This run uses the IHP SG13G2 PDK with a modified .lib file. The gates' delay, capacitance and power values were changed, so the results differ from those of the original IHP SG13G2. The other PDK files (.lef, .gds, wire RC) are unchanged.

`config.mk`:
```
export PLATFORM = ihp-sg13g2
export DESIGN_NAME = exh_stim_misr_collector
export DESIGN_NICKNAME = d
export VERILOG_FILES = /design/src/rtl/exh_harness_pkg.sv /design/src/rtl/exh_stim_misr_collector_misr_reg.sv /design/src/rtl/exh_stim_misr_collector.sv
export SDC_FILE = /design/constraint.sdc
export NUM_CORES = 1
export LEC_CHECK = 0
export BUFFER_PORTS_ARGS = -buffer_cell sg13g2_buf_2
export CAP_MARGIN = 20
export CORE_ASPECT_RATIO = 0.7
export CORE_MARGIN = 18
export CORE_UTILIZATION = 41
export DETAILED_ROUTE_END_ITERATION = 10
export GPL_ROUTABILITY_DRIVEN = 0
export LIB_FILES = /design/modified/sg13g2_stdcell_typ_1p20V_25C.lib
export SETUP_SLACK_MARGIN = 0.15
export SLEW_MARGIN = 20
export SYNTH_ARGS = -nofsm -noshare
export SYNTH_HDL_FRONTEND = slang
export SYNTH_SLANG_ARGS = --single-unit
```
`constraint.sdc`:
```
create_clock -name clk -period 1.8 [get_ports clk]
set_clock_uncertainty 0.1 [all_clocks]
set_input_delay 0.09 -clock clk [delete_from_list [all_inputs] [get_ports clk]]
set_output_delay 0.09 -clock clk [all_outputs]
set_load 0.02 [all_outputs]
```
`src/rtl/exh_harness_pkg.sv`:
```
// -----------------------------------------------------------------------------
// exh_harness_pkg
// Shared types and helpers for the exhaustive-stimulus / MISR harness.
//   harness_state_e : harness FSM states (IDLE/SETTLE/CAPTURE/DONE)
//   DEFAULT_POLY    : default MISR feedback polynomial (CRC-32)
//   DEFAULT_SEED    : default signature value loaded at run start
//   misr_step()     : one MISR update on a 32-bit container; callers keep the
//                     low 'width' bits of the result.
// -----------------------------------------------------------------------------
package exh_harness_pkg;

  typedef enum logic [1:0] {
    ST_IDLE    = 2'd0,
    ST_SETTLE  = 2'd1,
    ST_CAPTURE = 2'd2,
    ST_DONE    = 2'd3
  } harness_state_e;

  localparam logic [31:0] DEFAULT_POLY = 32'h04C1_1DB7;
  localparam logic [31:0] DEFAULT_SEED = 32'hFFFF_FFFF;

  // Shift left, fold the outgoing MSB (bit width-1) back through poly and mix
  // in the response word. Bits at and above 'width' are don't-care garbage
  // that the caller drops.
  function automatic logic [31:0] misr_step(input logic [31:0] sig,
                                            input logic [31:0] resp,
                                            input logic [31:0] poly,
                                            input int unsigned width);
    logic [31:0] msb_mask;
    logic        fb;
    msb_mask = 32'h1 << (width - 1);
    fb       = |(sig & msb_mask);
    return (sig << 1) ^ (fb ? poly : 32'h0) ^ resp;
  endfunction

endpackage

```
`src/rtl/exh_stim_misr_collector_misr_reg.sv`:
```
// -----------------------------------------------------------------------------
// misr_reg
// SIG_W-bit multiple-input signature register.
//   clk, rst_n  : clock / asynchronous active-low reset (loads SEED)
//   load_seed   : synchronous load of SEED (has priority over step_en)
//   step_en     : apply one MISR step with 'resp'
//   resp        : response word, already zero-extended to SIG_W
//   sig         : current signature
// -----------------------------------------------------------------------------
module misr_reg
  import exh_harness_pkg::*;
#(
  parameter int          SIG_W = 32,
  parameter logic [31:0] POLY  = DEFAULT_POLY,
  parameter logic [31:0] SEED  = DEFAULT_SEED
) (
  input  logic             clk,
  input  logic             rst_n,
  input  logic             load_seed,
  input  logic             step_en,
  input  logic [SIG_W-1:0] resp,
  output logic [SIG_W-1:0] sig
);

  localparam logic [SIG_W-1:0] SEED_W = SEED[SIG_W-1:0];

  logic [31:0]      sig_w;
  logic [31:0]      resp_w;
  logic [31:0]      step_w;
  logic [SIG_W-1:0] sig_next;

  always_comb begin
    sig_w                = '0;
    sig_w[SIG_W-1:0]     = sig;
    resp_w               = '0;
    resp_w[SIG_W-1:0]    = resp;
    step_w               = misr_step(sig_w, resp_w, POLY, SIG_W);
    sig_next             = step_w[SIG_W-1:0];
  end

  always_ff @(posedge clk or negedge rst_n) begin
    if (!rst_n) begin
      sig <= SEED_W;
    end else if (load_seed) begin
      sig <= SEED_W;
    end else if (step_en) begin
      sig <= sig_next;
    end
  end

endmodule

```
`src/rtl/exh_stim_misr_collector.sv`:
```
// -----------------------------------------------------------------------------
// exh_stim_misr_collector
// Drives a combinational netlist through all 2**N_IN input patterns, samples
// its outputs after SETTLE hold cycles per pattern and folds every response
// into a MISR. The final signature is offered on a valid/ready port.
//
// Ports:
//   clk, rst_n   : clock (rising edge) / asynchronous active-low reset
//   start_i      : start pulse, only looked at in IDLE
//   busy_o       : high in SETTLE, CAPTURE and DONE
//   stim_o       : current pattern for the netlist inputs (x0 = bit 0)
//   resp_i       : netlist outputs (f1 = bit 0)
//   pat_cnt_o    : patterns captured in this run
//   sig_valid_o  : signature available
//   sig_ready_i  : consumer accepts the signature
//   sig_o        : MISR signature
//   golden_i     : expected signature      (only with GOLDEN_CMP_EN)
//   match_o      : final signature==golden (only with GOLDEN_CMP_EN)
//
// Build option: define GOLDEN_CMP_EN to add golden_i/match_o and the
// comparator; without it those ports do not exist.
//
// Handshake: the signature transfers on a rising edge where sig_valid_o and
// sig_ready_i are both high. sig_valid_o is only raised in DONE and stays high
// with sig_o/pat_cnt_o frozen until that transfer; sig_ready_i is ignored in
// every other state.
// -----------------------------------------------------------------------------
module exh_stim_misr_collector
  import exh_harness_pkg::*;
#(
  parameter int          N_IN   = 2,
  parameter int          N_OUT  = 18,
  parameter int          SIG_W  = 32,
  parameter logic [31:0] POLY   = DEFAULT_POLY,
  parameter logic [31:0] SEED   = DEFAULT_SEED,
  parameter int          SETTLE = 1
) (
  input  logic             clk,
  input  logic             rst_n,
  input  logic             start_i,
  output logic             busy_o,
  output logic [N_IN-1:0]  stim_o,
  input  logic [N_OUT-1:0] resp_i,
  output logic [N_IN:0]    pat_cnt_o,
  output logic             sig_valid_o,
  input  logic             sig_ready_i,
  output logic [SIG_W-1:0] sig_o
`ifdef GOLDEN_CMP_EN
  ,
  input  logic [SIG_W-1:0] golden_i,
  output logic             match_o
`endif
);

  localparam logic [3:0]      SETTLE_CNT = 4'(SETTLE);
  localparam bit              NO_SETTLE  = (SETTLE == 0);
  localparam logic [N_IN-1:0] LAST_PAT   = '1;

  // After starting a pattern the FSM either waits out the hold time or, with
  // no hold configured, samples immediately.
  localparam harness_state_e PAT_ENTRY = NO_SETTLE ? ST_CAPTURE : ST_SETTLE;

  harness_state_e   state;
  logic [N_IN-1:0]  pattern;
  logic [3:0]       settle_cnt;
  logic [SIG_W-1:0] resp_ext;
  logic             load_seed;
  logic             step_en;
  logic             last_capture;

  always_comb begin
    resp_ext            = '0;
    resp_ext[N_OUT-1:0] = resp_i;
  end

  assign load_seed    = (state == ST_IDLE) && start_i;
  assign step_en      = (state == ST_CAPTURE);
  assign last_capture = step_en && (pattern == LAST_PAT);
  assign stim_o       = pattern;

  misr_reg #(
    .SIG_W (SIG_W),
    .POLY  (POLY),
    .SEED  (SEED)
  ) u_misr (
    .clk       (clk),
    .rst_n     (rst_n),
    .load_seed (load_seed),
    .step_en   (step_en),
    .resp      (resp_ext),
    .sig       (sig_o)
  );

  always_ff @(posedge clk or negedge rst_n) begin
    if (!rst_n) begin
      state       <= ST_IDLE;
      pattern     <= '0;
      settle_cnt  <= '0;
      pat_cnt_o   <= '0;
      busy_o      <= 1'b0;
      sig_valid_o <= 1'b0;
    end else begin
      case (state)
        ST_IDLE: begin
          if (start_i) begin
            pattern    <= '0;
            pat_cnt_o  <= '0;
            settle_cnt <= SETTLE_CNT;
            busy_o     <= 1'b1;
            state      <= PAT_ENTRY;
          end
        end
        ST_SETTLE: begin
          // settle_cnt counts the remaining hold cycles including this one.
          if (settle_cnt <= 4'd1) begin
            state <= ST_CAPTURE;
          end else begin
            settle_cnt <= settle_cnt - 4'd1;
          end
        end
        ST_CAPTURE: begin
          pat_cnt_o <= pat_cnt_o + 1'b1;
          // Terminal test happens before the increment so pattern never wraps.
          if (pattern == LAST_PAT) begin
            sig_valid_o <= 1'b1;
            state       <= ST_DONE;
          end else begin
            pattern    <= pattern + 1'b1;
            settle_cnt <= SETTLE_CNT;
            state      <= PAT_ENTRY;
          end
        end
        ST_DONE: begin
          if (sig_ready_i) begin
            sig_valid_o <= 1'b0;
            busy_o      <= 1'b0;
            state       <= ST_IDLE;
          end
        end
        default: begin
          state <= ST_IDLE;
        end
      endcase
    end
  end

`ifdef GOLDEN_CMP_EN
  // The compare uses the value the MISR is about to take on the final
  // capture edge, so match_o is valid in the same cycle as sig_valid_o.
  logic [31:0] cmp_sig_w;
  logic [31:0] cmp_resp_w;
  logic [31:0] cmp_next_w;
  logic        final_match;

  always_comb begin
    cmp_sig_w              = '0;
    cmp_sig_w[SIG_W-1:0]   = sig_o;
    cmp_resp_w             = '0;
    cmp_resp_w[SIG_W-1:0]  = resp_ext;
    cmp_next_w             = misr_step(cmp_sig_w, cmp_resp_w, POLY, SIG_W);
    final_match            = (cmp_next_w[SIG_W-1:0] == golden_i);
  end

  always_ff @(posedge clk or negedge rst_n) begin
    if (!rst_n) begin
      match_o <= 1'b0;
    end else if (load_seed) begin
      match_o <= 1'b0;
    end else if (last_capture) begin
      match_o <= final_match;
    end
  end
`else
  // Without the comparator the final-capture strobe has no consumer.
  logic unused_last_capture;
  assign unused_last_capture = last_capture;
`endif

endmodule

```
`ihp-sg13g2_excerpts/config.mk`:
```
# Excerpt of ihp-sg13g2/config.mk
# A value set with ?= is a default, which the design's own settings replace.
export DONT_USE_CELLS += \
sg13g2_lgcp_1 \
sg13g2_sighold \
sg13g2_slgcp_1 \
sg13g2_dfrbp_2
export IO_PLACER_V ?= Metal2
export IO_PLACER_H ?= Metal3
export MIN_ROUTING_LAYER    ?= Metal2
export MAX_ROUTING_LAYER    ?= Metal5
```
`ihp-sg13g2_excerpts/tech.lef`:
```
# Excerpt of ihp-sg13g2/lef/sg13g2_tech.lef
LAYER Metal1
  TYPE ROUTING ;
  DIRECTION HORIZONTAL ;
  PITCH 0.42 ;
  WIDTH 0.16 ;
END Metal1
LAYER Metal2
  TYPE ROUTING ;
  DIRECTION VERTICAL ;
  PITCH 0.48 ;
  WIDTH 0.20 ;
END Metal2
LAYER Metal3
  TYPE ROUTING ;
  DIRECTION HORIZONTAL ;
  PITCH 0.42 ;
  WIDTH 0.20 ;
END Metal3
LAYER Metal4
  TYPE ROUTING ;
  DIRECTION VERTICAL ;
  PITCH 0.48 ;
  WIDTH 0.20 ;
END Metal4
LAYER Metal5
  TYPE ROUTING ;
  DIRECTION HORIZONTAL ;
  PITCH 0.42 ;
  WIDTH 0.20 ;
END Metal5
# Excerpt of ihp-sg13g2/lef/sg13g2_stdcell.lef
SITE CoreSite
  CLASS CORE ;
  SIZE 0.48 BY 3.78 ;
END CoreSite
```
`ihp-sg13g2_excerpts/setRC.tcl`:
```
# Excerpt of ihp-sg13g2/setRC.tcl
# kohm/um and pF/um, for estimates until the routed wires are extracted.
set_layer_rc -layer Metal2 -resistance 2.53519E-03 -capacitance 1.69121E-04
set_layer_rc -layer Metal3 -resistance 1.54329E-03 -capacitance 1.82832E-04
set_layer_rc -layer Metal4 -resistance 6.31424E-04 -capacitance 1.66454E-04
set_layer_rc -layer Metal5 -resistance 6.84051E-04 -capacitance 8.57431E-05
set_wire_rc -signal -resistance 2.07259E-03 -capacitance 1.73072E-04
set_wire_rc -clock -resistance 2.48603E-03 -capacitance 1.44812E-04
```
`ihp-sg13g2_excerpts/modified/cells.lib`:
```
/* modified .lib (not the original values) */
/* Excerpt of the modified library that the flow read. Cells: for some kinds of gate, the type with
   the most total area after synthesis of the first run. It also covers part of the worst setup path
   after synthesis of the first run. Delay tables are given for some arcs of that path, cut to the
   rows and columns near its slews and loads. Where several tables fit an arc's edges, the slowest
   sets its delay; tables that set no delay on this path are left out. Further tables are examples,
   with their first few index points only. Everything else is left out. */
/* /design/modified/sg13g2_stdcell_typ_1p20V_25C.lib (modified) */
library (sg13g2_stdcell_typ_1p20V_25C) {
  delay_model : table_lookup;
  capacitive_load_unit (1,pf);
  leakage_power_unit : "1pW";
  time_unit : "1ns";
  voltage_unit : "1V";
  nom_voltage : 1.2;
  power_lut_template (POWER_7x7ds1) {
    variable_1 : input_transition_time;
    variable_2 : total_output_net_capacitance;
  }
  lu_table_template (TIMING_DELAY_7x7ds1) {
    variable_1 : input_net_transition;
    variable_2 : total_output_net_capacitance;
  }
  power_lut_template (passive_POWER_7x1ds1) {
    variable_1 : input_transition_time;
  }
  cell (sg13g2_a21oi_1) {
    area : 9.072;
    cell_leakage_power : 58.3833;
    pin (Y) {
      direction : "output";
      function : "!((A1*A2)+B1)";
      timing () {
        related_pin : "A1";
        timing_sense : negative_unate;
        timing_type : combinational;
        cell_rise (TIMING_DELAY_7x7ds1) {
          index_1 ("0.0186, 0.0966, 0.174");
          index_2 ("0.001, 0.0234, 0.039");
          values ( \
            "0.055354, 0.21087, 0.317108", \
            "0.0857244, 0.249171, 0.35591", \
            "0.102349, 0.281373, 0.389471" \
          );
        }
      }
    }
    pin (A1) {
      direction : "input";
      capacitance : 0.00301392;
    }
    pin (A2) {
      direction : "input";
      capacitance : 0.00304949;
    }
    pin (B1) {
      direction : "input";
      capacitance : 0.00287829;
    }
  }
  cell (sg13g2_and3_1) {
    area : 12.7008;
    cell_leakage_power : 77.7309;
    pin (X) {
      direction : "output";
      function : "(A*B*C)";
      timing () {
        related_pin : "A";
        timing_sense : positive_unate;
        timing_type : combinational;
        cell_rise (TIMING_DELAY_7x7ds1) {
          index_1 ("0.0186, 0.0966, 0.174");
          index_2 ("0.001, 0.0234");
          values ( \
            "0.154629, 0.284674", \
            "0.209324, 0.340247", \
            "0.24914, 0.382703" \
          );
        }
      }
    }
    pin (A) {
      direction : "input";
      capacitance : 0.00238358;
    }
    pin (B) {
      direction : "input";
      capacitance : 0.00236355;
    }
    pin (C) {
      direction : "input";
      capacitance : 0.00237113;
    }
  }
  cell (sg13g2_buf_8) {
    area : 23.5872;
    cell_leakage_power : 394.833;
    pin (X) {
      direction : "output";
      function : "A";
      timing () {
        related_pin : "A";
        timing_sense : positive_unate;
        timing_type : combinational;
        cell_rise (TIMING_DELAY_7x7ds1) {
          index_1 ("0.0186, 0.0966");
          index_2 ("0.001, 0.1872, 0.312");
          values ( \
            "0.0659271, 0.151879, 0.203642", \
            "0.110541, 0.19788, 0.249467" \
          );
        }
      }
    }
    pin (A) {
      direction : "input";
      capacitance : 0.00591039;
    }
  }
  cell (sg13g2_dfrbpq_1) {
    area : 48.9888;
    cell_leakage_power : 342.046;
    pin (Q) {
      direction : "output";
      function : "IQ";
      timing () {
        related_pin : "CLK";
        timing_sense : non_unate;
        timing_type : rising_edge;
        cell_rise (TIMING_DELAY_7x7ds1) {
          index_1 ("0.0186, 0.0966");
          index_2 ("0.001, 0.0234, 0.039");
          values ( \
            "0.17038, 0.241496, 0.28871", \
            "0.211332, 0.283075, 0.330416" \
          );
        }
      }
    }
    pin (CLK) {
      direction : "input";
      capacitance : 0.00216035;
      internal_power () {
        rise_power (passive_POWER_7x1ds1) {
          index_1 ("0.0186, 0.0966, 0.174");
          values ( \
            "0.0170121, 0.0164172, 0.0164578" \
          );
        }
      }
    }
    pin (D) {
      direction : "input";
      capacitance : 0.0011073;
    }
    pin (RESET_B) {
      direction : "input";
      capacitance : 0.00396759;
    }
    ff (IQ,IQN) {
      clear : "RESET_B'";
      clocked_on : "CLK";
      next_state : "D";
    }
  }
  cell (sg13g2_inv_1) {
    area : 5.4432;
    cell_leakage_power : 46.6224;
    pin (Y) {
      direction : "output";
      function : "!(A)";
      timing () {
        related_pin : "A";
        timing_sense : negative_unate;
        timing_type : combinational;
        cell_rise (TIMING_DELAY_7x7ds1) {
          index_1 ("0.0186, 0.0966");
          index_2 ("0.001, 0.0234, 0.039");
          values ( \
            "0.0250889, 0.103574, 0.156327", \
            "0.0485967, 0.155402, 0.210257" \
          );
        }
      }
    }
    pin (A) {
      direction : "input";
      capacitance : 0.00243733;
    }
  }
  cell (sg13g2_mux2_1) {
    area : 18.144;
    cell_leakage_power : 135.486;
    pin (X) {
      direction : "output";
      function : "(!S*A0)+(S*A1)";
      timing () {
        related_pin : "A0";
        timing_sense : positive_unate;
        timing_type : combinational;
        cell_rise (TIMING_DELAY_7x7ds1) {
          index_1 ("0.0186, 0.0966");
          index_2 ("0.001, 0.0234, 0.039");
          values ( \
            "0.0940926, 0.1782, 0.231068", \
            "0.136389, 0.220893, 0.273875" \
          );
        }
      }
    }
    pin (A0) {
      direction : "input";
      capacitance : 0.00214102;
    }
    pin (A1) {
      direction : "input";
      capacitance : 0.00222115;
    }
    pin (S) {
      direction : "input";
      capacitance : 0.00388874;
    }
  }
  cell (sg13g2_nand2_1) {
    area : 7.2576;
    cell_leakage_power : 34.9356;
    pin (Y) {
      direction : "output";
      function : "!(A*B)";
    }
    pin (A) {
      direction : "input";
      capacitance : 0.00288593;
    }
    pin (B) {
      direction : "input";
      capacitance : 0.00297812;
    }
  }
  cell (sg13g2_nand2b_1) {
    area : 9.072;
    pin (Y) {
      direction : "output";
      function : "!(!A_N*B)";
      timing () {
        related_pin : "B";
        timing_sense : negative_unate;
        timing_type : combinational;
        cell_fall (TIMING_DELAY_7x7ds1) {
          index_1 ("0.0186, 0.0966");
          index_2 ("0.001, 0.0234, 0.039");
          values ( \
            "0.0643542, 0.22526, 0.333985", \
            "0.103987, 0.285542, 0.39584" \
          );
        }
      }
    }
    pin (A_N) {
      direction : "input";
      capacitance : 0.00224218;
    }
    pin (B) {
      direction : "input";
      capacitance : 0.00302537;
    }
  }
  cell (sg13g2_nor2b_1) {
    area : 9.072;
    cell_leakage_power : 53.4058;
    pin (Y) {
      direction : "output";
      function : "!(A+!B_N)";
      timing () {
        related_pin : "A";
        timing_sense : negative_unate;
        timing_type : combinational;
        cell_rise (TIMING_DELAY_7x7ds1) {
          index_1 ("0.0186, 0.0966, 0.174");
          index_2 ("0.001, 0.0234, 0.039");
          values ( \
            "0.0540427, 0.257175, 0.395132", \
            "0.0891288, 0.311141, 0.449274", \
            "0.108043, 0.362307, 0.502619" \
          );
        }
      }
    }
    pin (A) {
      direction : "input";
      capacitance : 0.00266037;
    }
    pin (B_N) {
      direction : "input";
      capacitance : 0.002062;
    }
  }
  cell (sg13g2_o21ai_1) {
    area : 9.072;
    cell_leakage_power : 68.3856;
    pin (Y) {
      direction : "output";
      function : "!((A1+A2)*B1)";
      timing () {
        related_pin : "B1";
        timing_sense : negative_unate;
        timing_type : combinational;
        when : "(!A1 * A2)";
        cell_rise (TIMING_DELAY_7x7ds1) {
          index_1 ("0.0186, 0.0966, 0.174");
          index_2 ("0.001, 0.0234");
          values ( \
            "0.0445592, 0.176567", \
            "0.0849864, 0.250335", \
            "0.106271, 0.311865" \
          );
        }
      }
      internal_power () {
        related_pin : "B1";
        rise_power (POWER_7x7ds1) {
          index_1 ("0.0186, 0.0966");
          index_2 ("0.001, 0.0234, 0.039");
          values ( \
            "0.00224398, 0.00292447, 0.00291437", \
            "0.00204077, 0.00261173, 0.00266336" \
          );
        }
      }
    }
    pin (A1) {
      direction : "input";
      capacitance : 0.00350641;
    }
    pin (A2) {
      direction : "input";
      capacitance : 0.00347422;
    }
    pin (B1) {
      direction : "input";
      capacitance : 0.00333802;
    }
  }
  cell (sg13g2_or4_1) {
    area : 14.5152;
    cell_leakage_power : 100.528;
    pin (X) {
      direction : "output";
      function : "(A+B+C+D)";
      timing () {
        related_pin : "B";
        timing_sense : positive_unate;
        timing_type : combinational;
        cell_fall (TIMING_DELAY_7x7ds1) {
          index_1 ("0.0966, 0.174");
          index_2 ("0.001, 0.0234");
          values ( \
            "0.297227, 0.421766", \
            "0.32555, 0.450961" \
          );
        }
      }
    }
    pin (A) {
      direction : "input";
      capacitance : 0.00207028;
    }
    pin (B) {
      direction : "input";
      capacitance : 0.00199772;
    }
    pin (C) {
      direction : "input";
      capacitance : 0.00197151;
    }
    pin (D) {
      direction : "input";
      capacitance : 0.00190583;
    }
  }
  cell (sg13g2_xnor2_1) {
    area : 14.5152;
    cell_leakage_power : 134.389;
    pin (Y) {
      direction : "output";
      function : "!(A^B)";
      timing () {
        related_pin : "A";
        timing_sense : non_unate;
        timing_type : combinational;
        cell_rise (TIMING_DELAY_7x7ds1) {
          index_1 ("0.0186, 0.0966, 0.174");
          index_2 ("0.001, 0.0234, 0.039");
          values ( \
            "0.0538521, 0.184551, 0.273584", \
            "0.0811184, 0.216397, 0.30579", \
            "0.0980567, 0.243903, 0.334069" \
          );
        }
      }
      internal_power () {
        related_pin : "B";
        rise_power (POWER_7x7ds1) {
          index_1 ("0.0186, 0.0966");
          index_2 ("0.001, 0.0234");
          values ( \
            "0.0115343, 0.0114863", \
            "0.0110453, 0.0112739" \
          );
        }
      }
    }
    pin (A) {
      direction : "input";
      capacitance : 0.00399147;
    }
    pin (B) {
      direction : "input";
      capacitance : 0.0036127;
    }
  }
}
```
Results with the modified .lib:
Yosys cells after proc, flatten, opt, wreduce, memory -nomap -nowiden
Index checks and enable logic that the tools add are counted.

Add/sub/neg operators: 3. Reductions and logical operators: 13. Shift-type cells: 0. Multiply operators: 0. Bitwise logic cells: 2. Order comparisons: 1. Muxes and demuxes: 22. Equality and inequality tests: 10. Div/mod/pow operators: 0.

Operators with widths (count): $mux W32 (2); $xor A32 B18 Y32 (1); $xor A32 B32 Y32 (1); $mux W27 (1); $mux W2 (6); $mux W4 (3); $pmux W4 S3 (1); $reduce_and A3 Y1 (4); $ne A2 B2 Y1 const B (5); $pmux W2 S4 (1); $reduce_bool A2 Y1 (4); $eq A2 B2 Y1 const B (3); $pmux W3 S2 (1); $le A4 B1 Y1 const B (1); $pmux W1 S2 (2); $pmux W2 S2 (1); $reduce_and A4 Y1 (1); $sub A4 B1 Y4 const B (1); $add A3 B1 Y3 const B (1); $mux W1 (3); $mux W3 (1); $reduce_bool A3 Y1 (1); $add A2 B1 Y2 const B (1); $eq A2 B1 Y1 const B (1); other kinds (4) (4).

Memory bits (writable): 0. Word-level logic and storage cells: 58. ROM bits: 0. Input port bits: 22. Memories: 0. Flip-flop bits (word level): 45. Latch bits: 0.

Logic depth before layout (Yosys ltp)
Gate-level depths: netlist of the first run.

Depth in word-level cells: 5. Mapped depth: 6. Mapped depth without buffers: 3.

By module
From an unflattened synthesis of the first run, not the netlist that was laid out.

Cell total of the unflattened synthesis: 265. Area, all modules: 4751.9 µm².

By module, submodules not included: misr_reg (area an instance 3445.5 µm², cells each 184, instances 1, seq. area each 1567.6 µm²); exh_stim_misr_collector (area an instance 1306.3 µm², cells each 81, instances 1, seq. area each 636.9 µm²).

Worst setup path after synthesis of the first run
OpenSTA, ideal clock, no wires.

Path kind: reg2reg. Start point: reg state[0]. End point: reg settle_cnt[2]. Setup time: 0.154 ns. Required time: 1.546 ns. Slack: 0.727 ns. Clock period less this slack: 1.073 ns. Arrival time: 0.819 ns. Buffers on the path: 1. Cell stages (with the launch flop): 5. Cells stage by stage: dfrbpq_1 -> buf_8 -> nand2b_1 -> or4_1 -> o21ai_1.

Cells in the longest elaborated chain, start to end: 3. Elaborated cells on any way between the ends: 9. Those cells by class: eq/ne: 5; mux: 1; reduce/logical: 3.

Ends and longest elaborated chain: start: declaration (RTL line exh_stim_misr_collector.sv:63) `harness_state_e state;`; start signal: assignment (RTL line exh_stim_misr_collector.sv:96) `state <= ST_IDLE;`; start signal: assignment (RTL line exh_stim_misr_collector.sv:110) `state <= PAT_ENTRY;`; start signal: assignment (RTL line exh_stim_misr_collector.sv:116) `state <= ST_CAPTURE;`; $eq A2 B1 Y1, or another cell as far along (RTL line exh_stim_misr_collector.sv:103) `case (state)`; $ne A2 B2 Y1 (no line) / $reduce_bool A3 Y1 (equally long branches); $reduce_and A4 Y1 (no line); end signal: assignment (RTL line exh_stim_misr_collector.sv:118) `settle_cnt <= settle_cnt - 4'd1;`; end: declaration (RTL line exh_stim_misr_collector.sv:65) `logic [3:0] settle_cnt;`.

Several ways; a longest one is shown, not always the timed one. A chain may end at the register's enable or synchronous reset.

Final worst setup path of the first run
Start point: reg state[1]. End point: reg u_misr.sig[18].

Cells in the longest elaborated chain, start to end: 3. Elaborated cells on any way between the ends: 5. Those cells by class: eq/ne: 1; mux: 1; reduce/logical: 3.

Ends and longest elaborated chain: $logic_not A2 Y1 (RTL line exh_stim_misr_collector.sv:76) `assign load_seed = (state == ST_IDLE) && start_i;`; $logic_and A1 B1 Y1 (RTL line exh_stim_misr_collector.sv:76); $mux W32 / $reduce_bool A2 Y1 (equally long branches); end signal: assignment (RTL line exh_stim_misr_collector_misr_reg.sv:47) `sig <= sig_next;`; end: declaration (RTL line exh_stim_misr_collector_misr_reg.sv:22) `output logic [SIG_W-1:0] sig`.

Several ways; a longest one is shown, not always the timed one.

Use of the excerpt's cells after synthesis of the first run
Cells by type: dfrbpq_1 (count 45, area of all instances 2204.5 µm²); o21ai_1 (count 77, area of all instances 698.5 µm²); xnor2_1 (count 28, area of all instances 406.4 µm²); inv_1 (count 38, area of all instances 206.8 µm²); buf_8 (count 3, area of all instances 70.8 µm²); a21oi_1 (count 6, area of all instances 54.4 µm²); nor2b_1 (count 6, area of all instances 54.4 µm²); mux2_1 (count 2, area of all instances 36.3 µm²); nand2_1 (count 5, area of all instances 36.3 µm²); nand2b_1 (count 2, area of all instances 18.1 µm²); or4_1 (count 1, area of all instances 14.5 µm²); and3_1 (count 1, area of all instances 12.7 µm²); other types (18) (count 34, area of all instances 379.2 µm²); all cells (count 248, area of all instances 4193.0 µm²).

Slew, load and delay along the worst setup path after synthesis of the first run
OpenSTA, ideal clock, no wires.

Path kind: reg2reg. Clock arrival at the launching flip-flop: 0.0000 ns.

Arc by arc: dfrbpq_1 (arc CLK -> Q, edges rise -> rise, slew at the input 0.0000 ns, fanout 2, output load 0.0109 pF, cell delay 0.1920 ns); buf_8 (arc A -> X, edges rise -> rise, slew at the input 0.0602 ns, fanout 10, output load 0.0245 pF, cell delay 0.1006 ns); nand2b_1 (arc B -> Y, edges rise -> fall, slew at the input 0.0325 ns, fanout 4, output load 0.0102 pF, cell delay 0.1391 ns); or4_1 (arc B -> X, edges fall -> fall, slew at the input 0.1240 ns, fanout 1, output load 0.0032 pF, cell delay 0.3198 ns); o21ai_1 (arc B1 -> Y, edges fall -> rise, slew at the input 0.0619 ns, fanout 1, output load 0.0011 pF, cell delay 0.0676 ns).

Arrival time: 0.8192 ns. Required time: 1.5461 ns. Slack: 0.7270 ns.

Results with the modified .lib:
==> results of run 1 <==
## worst max path at each step
stage	start	to	slack, ns	cells after the start
4_1_cts	state[1]$_DFFE_PN0P_	u_misr.sig[18]$_DFFE_PN1P_	0.41	4
3_5_place_dp	state[1]$_DFFE_PN0P_	u_misr.sig[18]$_DFFE_PN1P_	0.43	4
5_1_grt	state[1]$_DFFE_PN0P_	u_misr.sig[11]$_DFFE_PN1P_	0.28	4
3_3_place_gp	state[0]$_DFFE_PN0P_	u_misr.sig[18]$_DFFE_PN1P_	0.50	4
2_1_floorplan	state[0]$_DFFE_PN0P_	settle_cnt[2]$_DFFE_PN0P_	0.73	4
6_report	state[1]$_DFFE_PN0P_	u_misr.sig[18]$_DFFE_PN1P_	0.42	4
## layout make-up
type | count | area (sq um) | area share, %
Clock buffer | 9 | 131 | 2.61
Clock inverter | 3 | 16.3 | 0.326
Inverter | 39 | 214 | 4.27
Multi-Input combinational cell | 148 | 1570 | 31.4
Sequential cell | 45 | 2200 | 44.0
Timing Repair Buffer | 96 | 871 | 17.4
## stage by stage
step                util [%]  hold slack [ns]  instances
floorplan                  -           0.0957        248
global placement        47.4            0.228        321
detailed placement      47.4            0.232        321
CTS                     49.5         0.000751        337
global route            50.0           0.0133        340
finish                  50.0           0.0123        340
## worst max-delay path, delay by kind of cell (launching register included)
kind,cells,cell delay [ns]
buffers and inverters,2,0.43
DFF,1,0.26
and+or+nand+nor,1,0.22
AOI/OAI and AO/OA,1,0.20
## layer usage
layer   GRT usage (%)  share of wire [%]  up-vias
Metal1              -                  -     1031
Metal2           14.7                 51      811
Metal3           10.4                 48       22
Metal4          0.124                1.5        0
Metal5              0                  0        -
## cell families after synthesis
group	Yosys count	share of synthesized area [%]
compound gates	87	19.2
xor+xnor	31	10.7
buf+inv	55	9.91
flops	45	52.6
mux	2	0.865
simple gates	28	6.71
## power by group through the flow
stage | combinational, mW | sequential (mW) | clock (mW)
finish | 1.48 | 3.10 | 0.362
global route | 1.66 | 3.14 | 0.416
CTS | 1.49 | 3.10 | 0.376
detailed placement | 1.48 | 3.13 | 0
global placement | 1.46 | 3.13 | 0
floorplan | 1.07 | 3.10 | 0
## registers in the layout, summed over array words and instances, names as in the netlist
register,flops
settle_cnt,4
stim_o,2
u_misr.sig,32
sig_valid_o,1
state,2
pat_cnt_o,3
busy_o,1
## cells in the final DEF (no fill, tap or decap), types with 5 or more instances in the layout
master / n
inv_1: 41
a21oi_1: 6
xnor2_1: 28
nor2b_1: 6
dfrbpq_1: 45
nand2_1: 5
o21ai_1: 77
dlygate4sd3_1: 7
buf_1: 28
buf_4: 9
buf_2: 61
## timing repair
item / 4_1_cts / 5_1_grt
hold buffers: 4 / 3
resized for setup: 0 / 0
hold endpoints to repair: 4 / 5
setup buffers: 0 / 0
==> run summary, run 1 <==
Status
• **status** finished clean

Floorplanning
• **floorplan die height** 121 um
• **effective utilization at floorplan** 41.9%
• **number of top-level pins** 61
• **number of well taps** 0
• **core area** 10,000 sq um
• **horizontal die dimension** 157 um
• **Core Rows** 22
• **Die Footprint** 18,900 sq um

Timing
• **count of final hold-check violations** 0
• **Relative slew margins** 83.9%
• **accumulated negative setup slack** 0 ns
• **RSZ-0062 raised after global routing** no
• **transition time at the pin with the least slew margin** 0.404 ns
• **Slew Limit Fails** 0
• **final critical delay including setup and external delays** 1.38 ns
• **number of endpoints failing setup at the final stage** 0
• **Final WS setup** 0.420 ns
• **final worst path period share** 76.6%
• **max-fanout violation count** 0
• **achievable frequency** 0.725 GHz

Clock network
• **library cell used as clock root buffer** buf_4
• **Sinks on Clock Net** 45
• **deepest clock path buffer count** 2
• **clock network latency to the later pin of the worst-skew pair** 0.25 ns
• **H-tree Lvls** 3
• **CTS buffer count** 9
• **TritonCTS clock tree** done
• **clock input transition at the sequential cells of the worst setup and hold paths** 0.05 ns

GRT
• **first-pass GRT wire length** 13,100 um
• **global route total overflow** 0
• **antenna violations before repair** 0
• **vias in the first global route** 2,075
• **maximum number of pins on one net before global-route repair** 9
• **GRT Resource Usage Total** 6.18%

Detailed routing
• **WL final** 8090 um
• **number of vias per cell after detailed routing** 5.48
• **routed wl Metal4** 118 um
• **via total after detailed routing** 1,864
• **number of iterations in the first detailed-routing pass** 4
• **DRC viols** 0
• **remaining number of nets flagged by the antenna check after routing** 0
• **Wirelength per Cell** 23.8 um
• **drt first-iter violations** 101
• **Metal2 wire length** 4100 um
• **amount of wire on Metal3 after detailed routing** 3870 um

Place
• **port buffer count** 60
• **pre-CTS setup slack** 0.429 ns
• **cell area after placement** 4750 sq um
• **final HPWL from detailed placement** 6280 um

Synthesis
• **top_reg_cell synth** dfrbpq_1
• **cell area after technology mapping** 4190 sq um
• **synthesis-stage register bit count** 45
• **Synth area leaders** dfrbpq_1 53%, o21ai_1 17%, xnor2_1 9.7%
• **Yosys top cell by area** dfrbpq_1
• **area share of the largest cell type after synthesis** 52.6%
• **number of different library cells in the post-synthesis netlist** 30
• **net count after synthesis** 270
• **sequential area share after synthesis** 52.6%
• **ranking of synthesized cells by instance count** 77 x o21ai_1, 45 x dfrbpq_1, 38 x inv_1, 28 x xnor2_1
• **count of yosys warnings during synthesis** 1
• **library cell with the highest instance count after synthesis** o21ai_1
• **mean area per synthesized cell** 16.9 sq um
• **count of mapped cells out of synthesis** 248

Flow run
• **max cap viols** 0

Pwr
• **register share of total power** 62.7%
• **switching share of power** 24.0%
• **power per unit of standard cell area** 986 nW/um^2
• **part of the power in the clock network** 7.3%
• **Static Leakage** 242 nW
• **VDD IR-drop max** 10.3 mV
• **Overall Power** 4.94 mW
• **combinational fraction of design power** 30.0%
• **internal portion of total power** 3.75 mW
• **switching component of the power** 1.19 mW

Finish
• **final net count** 361
• **final-layout fill cell count** 620
• **share of cells above drive strength 1** 22.4%
• **P&R area growth vs syn** 19.5%
• **# diodes** 0
• **Layout Cell Area excl Fill** 5010 sq um

Critical path
• **dominant cell type by count on the critical path** buf_1
• **internal reg-to-reg setup slack** 0.42 ns
• **worst r2r dst** u_misr.sig[18]$_DFFE_PN1P_
• **biggest cell delay along the critical path** 0.26 ns
• **kind of end point of the critical path** register
• **cell with the biggest individual delay on the critical path** dfrbpq_1
• **kind of critical path** register to register
• **data arrival time at the worst-slack endpoint** 1.37 ns
• **Crit Path Max Fanout** 8
• **CP startpoint kind** register
• **cell-by-cell trace of the critical path** buf_1 -> nand2_2 -> buf_1 -> o21ai_1
• **Register-to-Register Path Depth** 4
• **Worst R2R Start** state[1]$_DFFE_PN0P_
• **required time at the endpoint of the critical path** 1.79 ns

Hold path
• **worst hold path class** input pin to register
• **endpoint of the worst hold path** u_misr.sig[0]$_DFFE_PN1P_
• **Worst Hold Path Cells** 3
• **hold path startpoint** resp_i[0]

Note: power is estimated with default switching activity, not from simulation.
==> run 2, diff against run 1 <==
clock period = 1.3 ns   (was 1.8 ns; I/O delays follow)
Results with the modified .lib:
==> run 2 against run 1 <==
Compared with the run above: fmax grew 19%; clock power up 40%; critical endpoint is now settle_cnt[2]$_DFFE_PN0P_; worst setup slack worse by 0.28 ns; sequential cell count is the same; combinational power grew 59%; first-iteration DRC count shrank 4.0%; highest routed layer unchanged; global-route usage fell by 0.23 points; die area is the same; sequential share of layout area fell by 3.1 points; worst hold slack got worse by 0.0043 ns.
==> run summary, run 2 (synthesis results as in run 1) <==
Status
• **status** finished clean

Floorplanning
• **Core Rows** 22
• **core area** 10,000 sq um
• **horizontal die dimension** 157 um
• **number of top-level pins** 61
• **Die Footprint** 18,900 sq um
• **floorplan die height** 121 um
• **number of well taps** 0
• **effective utilization at floorplan** 41.9%

Finish
• **Largest register FFs** 32
• **Layout Cell Area excl Fill** 5410 sq um
• **# diodes** 0
• **registers with the most flip-flops** u_misr.sig (32), settle_cnt (4), pat_cnt_o (3)
• **final net count** 383
• **most frequent standard cell in the layout excluding fill and tap cells** o21ai_1
• **final instance count without filler cells** 362
• **share of cells above drive strength 1** 29.0%
• **P&R area growth vs syn** 29.0%
• **most flop-heavy register** u_misr.sig
• **post-layout utilization of the core** 54.0%
• **top library cells by usage in the layout, fill and taps aside** 77 x o21ai_1, 71 x buf_2, 42 x dfrbpq_1, 41 x inv_1, 28 x xnor2_1
• **final-layout fill cell count** 572

Detailed routing
• **number of iterations in the first detailed-routing pass** 4
• **remaining number of nets flagged by the antenna check after routing** 0
• **number of vias per cell after detailed routing** 5.48
• **drt first-iter violations** 97
• **WL final** 8220 um
• **Wirelength per Cell** 22.7 um
• **DRC viols** 0
• **via total after detailed routing** 1,984

Critical path
• **kind of end point of the critical path** register
• **Crit Path Max Fanout** 7
• **CP startpoint kind** register
• **data arrival time at the worst-slack endpoint** 1.18 ns
• **kind of critical path** register to register
• **internal reg-to-reg setup slack** 0.14 ns
• **required time at the endpoint of the critical path** 1.32 ns

Pwr
• **VDD IR-drop max** 9.75 mV
• **Overall Power** 7.17 mW
• **Static Leakage** 233 nW
• **power per unit of standard cell area** 1330 nW/um^2

Place
• **placed cells** 328
• **final HPWL from detailed placement** 6170 um
• **port buffer count** 60
• **pre-CTS setup slack** 0.00536 ns
• **cell area after placement** 4800 sq um

Clock network
• **clock input transition at the sequential cells of the worst setup and hold paths** 0.06 ns
• **library cell used as clock root buffer** buf_4
• **Sinks on Clock Net** 45
• **H-tree Lvls** 3
• **deepest clock path buffer count** 2
• **clock network latency to the later pin of the worst-skew pair** 0.27 ns
• **TritonCTS clock tree** done
• **CTS buffer count** 9

Hold path
• **worst hold path class** input pin to register

GRT
• **global route total overflow** 0
• **vias in the first global route** 2,152
• **Metal3 layer usage reported by global route** 10.4%
• **Metal2 GRT Util** 13.8%
• **maximum number of pins on one net before global-route repair** 9
• **antenna violations before repair** 0
• **Metal4 GRT Util** 0%
• **most crowded layer after global routing** Metal2
• **GRT Resource Usage Total** 5.95%
• **first-pass GRT wire length** 12,800 um

Timing
• **accumulated negative setup slack** 0 ns
• **Slew Limit Fails** 0
• **RSZ-0062 raised after global routing** yes
• **final hold slack** 0.00797 ns
• **count of final hold-check violations** 0
• **achievable frequency** 0.861 GHz
• **final worst path period share** 89.4%
• **final critical delay including setup and external delays** 1.16 ns
• **number of endpoints failing setup at the final stage** 0
• **max-fanout violation count** 0
• **transition time at the pin with the least slew margin** 0.226 ns
• **Final WS setup** 0.138 ns
• **Relative slew margins** 91.0%

Flow run
• **max cap viols** 0

## run 2: cell types whose count changed in the layout (fill, tap and decap cells not counted), sizes merged
cell and delta:
buf +20, dlygate4sd3 +2
## run 2: area by class of cell
type | count | area, sq um | share of cell area, %
Clock buffer | 9 | 131 | 2.42
Clock inverter | 3 | 16.3 | 0.302
Inverter | 39 | 218 | 4.03
Multi-Input combinational cell | 148 | 1580 | 29.3
Sequential cell | 45 | 2210 | 40.9
Timing Repair Buffer | 118 | 1250 | 23.1
## run 2: path summary, 6_finish.rpt
kind	from	end	cells after the start
min reg2reg	busy_o$_DFFE_PN0P_	busy_o$_DFFE_PN0P_	2
min	start_i	state[0]$_DFFE_PN0P_	3
max reg2reg	state[1]$_DFFE_PN0P_	settle_cnt[2]$_DFFE_PN0P_	4
min in group asynchronous	rst_n	u_misr.sig[27]$_DFFE_PN1P_	2
max	state[1]$_DFFE_PN0P_	settle_cnt[2]$_DFFE_PN0P_	4
max in group asynchronous	rst_n	stim_o[0]$_DFFE_PN0P_	4
## run 2: what timing repair did
action / 4_1_cts / 5_1_grt
pin swaps: 5 / 20
hold endpoints to repair: 10 / 0
setup buffers: 6 / 7
endpoints found under the setup margin: 42 / 43
gates cloned: 0 / 0
resized for setup: 14 / 30
hold buffers: 9 / 0
## run 2: routing by layer
metal / wire (um) / part of all wire [%]
Metal3: 4000 / 49
Metal2: 4110 / 50
Metal5: 0 / 0
Metal4: 115 / 1.4
## run 2: worst max-delay path, cell delays in order, from the launching register on
cell      delay (ns)
dfrbpq_2        0.24
buf_8           0.11
or2_2           0.21
o21ai_1         0.20
o21ai_1         0.17
## run 2: power breakdown
part           switching, mW  internal, mW  total, mW
clock                  0.257         0.247      0.505
sequential             0.279          4.04       4.31
combinational           1.16          1.18       2.35
total                   1.70          5.47       7.17
==> run 3, diff against run 2 <==
SYNTH_HIERARCHICAL = 1   (was unset)
Results with the modified .lib:
==> run 3 against run 2 <==
Compared with the run above: core utilization increased by 1.9 points; synthesized cell count increased by 6.9%; register-to-register slack got worse by 0.07 ns; clock power increased by 1%; sequential cell count unchanged; first-iteration DRC count decreased by 7.2%; sequential power increased by 5.1%; clock-buffer cell count unchanged; largest power group unchanged.
==> run summary, run 3 <==
Place
• **final HPWL from detailed placement** 6730 um
• **pre-CTS setup slack** 0.00381 ns
• **cell area after placement** 5410 sq um
• **port buffer count** 60
• **placed cells** 370

GRT
• **global route total overflow** 0
• **maximum number of pins on one net before global-route repair** 9
• **antenna violations before repair** 0
• **vias in the first global route** 2,302
• **GRT Resource Usage Total** 6.16%
• **first-pass GRT wire length** 14,100 um

Synthesis
• **top_reg_cell synth** dfrbpq_1
• **ranking of synthesized cells by instance count** 46 x xnor2_1, 45 x dfrbpq_1, 39 x inv_1, 21 x o21ai_1, 20 x a21oi_1
• **count of yosys warnings during synthesis** 4
• **cell area after technology mapping** 4750 sq um
• **count of mapped cells out of synthesis** 265
• **synthesis-stage register bit count** 45
• **Yosys top cell by area** dfrbpq_1
• **number of different library cells in the post-synthesis netlist** 29
• **area share of the largest cell type after synthesis** 46.4%
• **Synth area leaders** dfrbpq_1 46%, xnor2_1 14%, mux2_1 5.3%
• **library cell with the highest instance count after synthesis** xnor2_1
• **sequential area share after synthesis** 46.4%
• **mean area per synthesized cell** 17.9 sq um

Pwr
• **VDD IR-drop max** 14.6 mV
• **power per unit of standard cell area** 1350 nW/um^2
• **Static Leakage** 252 nW
• **Overall Power** 8.43 mW

Finish
• **most flop-heavy register** u_misr/sig
• **top library cells by usage in the layout, fill and taps aside** 69 x buf_2, 46 x xnor2_1, 42 x dfrbpq_1, 41 x inv_1, 34 x buf_1
• **Largest register FFs** 32
• **registers with the most flip-flops** u_misr/sig (32), settle_cnt (4), pat_cnt_o (3)
• **final instance count without filler cells** 408
• **post-layout utilization of the core** 55.8%
• **share of cells above drive strength 1** 31.9%
• **sequential cell area** 2210 sq um
• **final-layout fill cell count** 625
• **most frequent standard cell in the layout excluding fill and tap cells** buf_2
• **Layout Cell Area excl Fill** 6220 sq um
• **final net count** 429
• **P&R area growth vs syn** 30.9%
• **footprint of the multi-input gates** 2050 sq um
• **# diodes** 0

Timing
• **Relative slew margins** 90.3%
• **max-fanout violation count** 0
• **Slew Limit Fails** 0
• **number of endpoints failing setup at the final stage** 0
• **RSZ-0062 raised after global routing** yes
• **transition time at the pin with the least slew margin** 0.243 ns
• **count of final hold-check violations** 0
• **achievable frequency** 0.810 GHz
• **final worst path period share** 94.9%
• **Final WS setup** 0.0661 ns
• **final critical delay including setup and external delays** 1.23 ns
• **accumulated negative setup slack** 0 ns
• **final hold slack** 0.0170 ns

Clock network
• **clock input transition at the sequential cells of the worst setup and hold paths** 0.05 ns
• **Sinks on Clock Net** 45
• **H-tree Lvls** 3
• **deepest clock path buffer count** 2
• **library cell used as clock root buffer** buf_4
• **clock network latency to the later pin of the worst-skew pair** 0.27 ns
• **TritonCTS clock tree** done
• **CTS buffer count** 9

Status
• **status** finished clean

Critical path
• **kind of critical path** register to register
• **worst r2r dst** u_misr/sig[14]$_DFFE_PN1P_
• **Worst R2R Start** state[1]$_DFFE_PN0P_
• **Crit Path Max Fanout** 5
• **internal reg-to-reg setup slack** 0.07 ns
• **Register-to-Register Path Depth** 5
• **required time at the endpoint of the critical path** 1.32 ns
• **data arrival time at the worst-slack endpoint** 1.26 ns
• **CP startpoint kind** register
• **kind of end point of the critical path** register

Floorplanning
• **Die Footprint** 20,800 sq um
• **horizontal die dimension** 165 um
• **effective utilization at floorplan** 42.6%
• **Core Rows** 23
• **floorplan die height** 126 um
• **number of top-level pins** 61
• **number of well taps** 0
• **core area** 11,100 sq um

Detailed routing
• **Wirelength per Cell** 22.2 um
• **DRC viols** 0
• **WL final** 9040 um
• **remaining number of nets flagged by the antenna check after routing** 0
• **number of iterations in the first detailed-routing pass** 4
• **via total after detailed routing** 2,067
• **drt first-iter violations** 90
• **number of vias per cell after detailed routing** 5.07

Hold path
• **worst hold path class** input pin to register
• **endpoint of the worst hold path** u_misr/sig[3]$_DFFE_PN1P_
• **hold path startpoint** resp_i[3]
• **Worst Hold Path Cells** 4

Flow run
• **max cap viols** 0

[run 3: area by class of cell]
| type | instances | area share, % |
|---|---|---|
| clock buffers | 9 | 2.10 |
| multi-input cells | 166 | 32.9 |
| clock inverters | 3 | 0.262 |
| inverters | 39 | 3.44 |
| flip-flops and latches | 45 | 35.5 |
| tie cells | 14 | 1.63 |
| repair buffers | 132 | 24.1 |
[run 3: critical path: stages, from the launching register on]
cell and delay, ns:
dfrbpq_2 0.23, nor2b_2 0.25, buf_8 0.15, buf_8 0.09, mux2_1 0.19, nor2_2 0.08
[run 3: where the power goes]
group | switching, mW | internal, mW
Clock | 0.263 | 0.247
Combinational | 1.44 | 1.94
Sequential | 0.283 | 4.25
Total | 1.99 | 6.44
[run 3: worst max path at each step]
stage / startpoint / to
floorplan: state[1]$_DFFE_PN0P_ / u_misr/sig[21]$_DFFE_PN1P_
global placement: state[1]$_DFFE_PN0P_ / u_misr/sig[14]$_DFFE_PN1P_
detailed placement: state[1]$_DFFE_PN0P_ / pat_cnt_o[2]$_DFFE_PN0P_
CTS: state[1]$_DFFE_PN0P_ / pat_cnt_o[2]$_DFFE_PN0P_
global route: state[0]$_DFFE_PN0P_ / u_misr/sig[23]$_DFFE_PN1P_
finish: state[1]$_DFFE_PN0P_ / u_misr/sig[14]$_DFFE_PN1P_
[run 3: what timing repair did]
item	4_1_cts	5_1_grt
hold endpoints to repair	13	2
hold buffers	12	2
resized for setup	30	20
setup buffers	9	3
endpoints found under the setup margin	43	43
pin swaps	10	14
[run 3: per-layer routing]
layer,global-route usage [%],part of all wire [%],vias up,wire (um)
Metal2,13.5,50,897,4520
Metal1,-,-,1155,-
Metal5,0,0,-,0
Metal4,0,0.64,0,58
Metal3,11.3,49,15,4470
[run 3: cell families (layout without fill, tap and decap cells)]
| kind of cell | after synthesis | after routing | synth area share, % |
|---|---|---|---|
| XOR/XNOR | 46 | 46 | 14.1 |
| AO/OA/AOI/OAI | 42 | 42 | 8.06 |
| flip-flops | 45 | 45 | 46.4 |
| AND/OR/NAND/NOR | 57 | 57 | 11.5 |
| other | 1 | 14 | 0.153 |
| buffers and inverters | 53 | 183 | 11.6 |
| multiplexers | 21 | 21 | 8.29 |
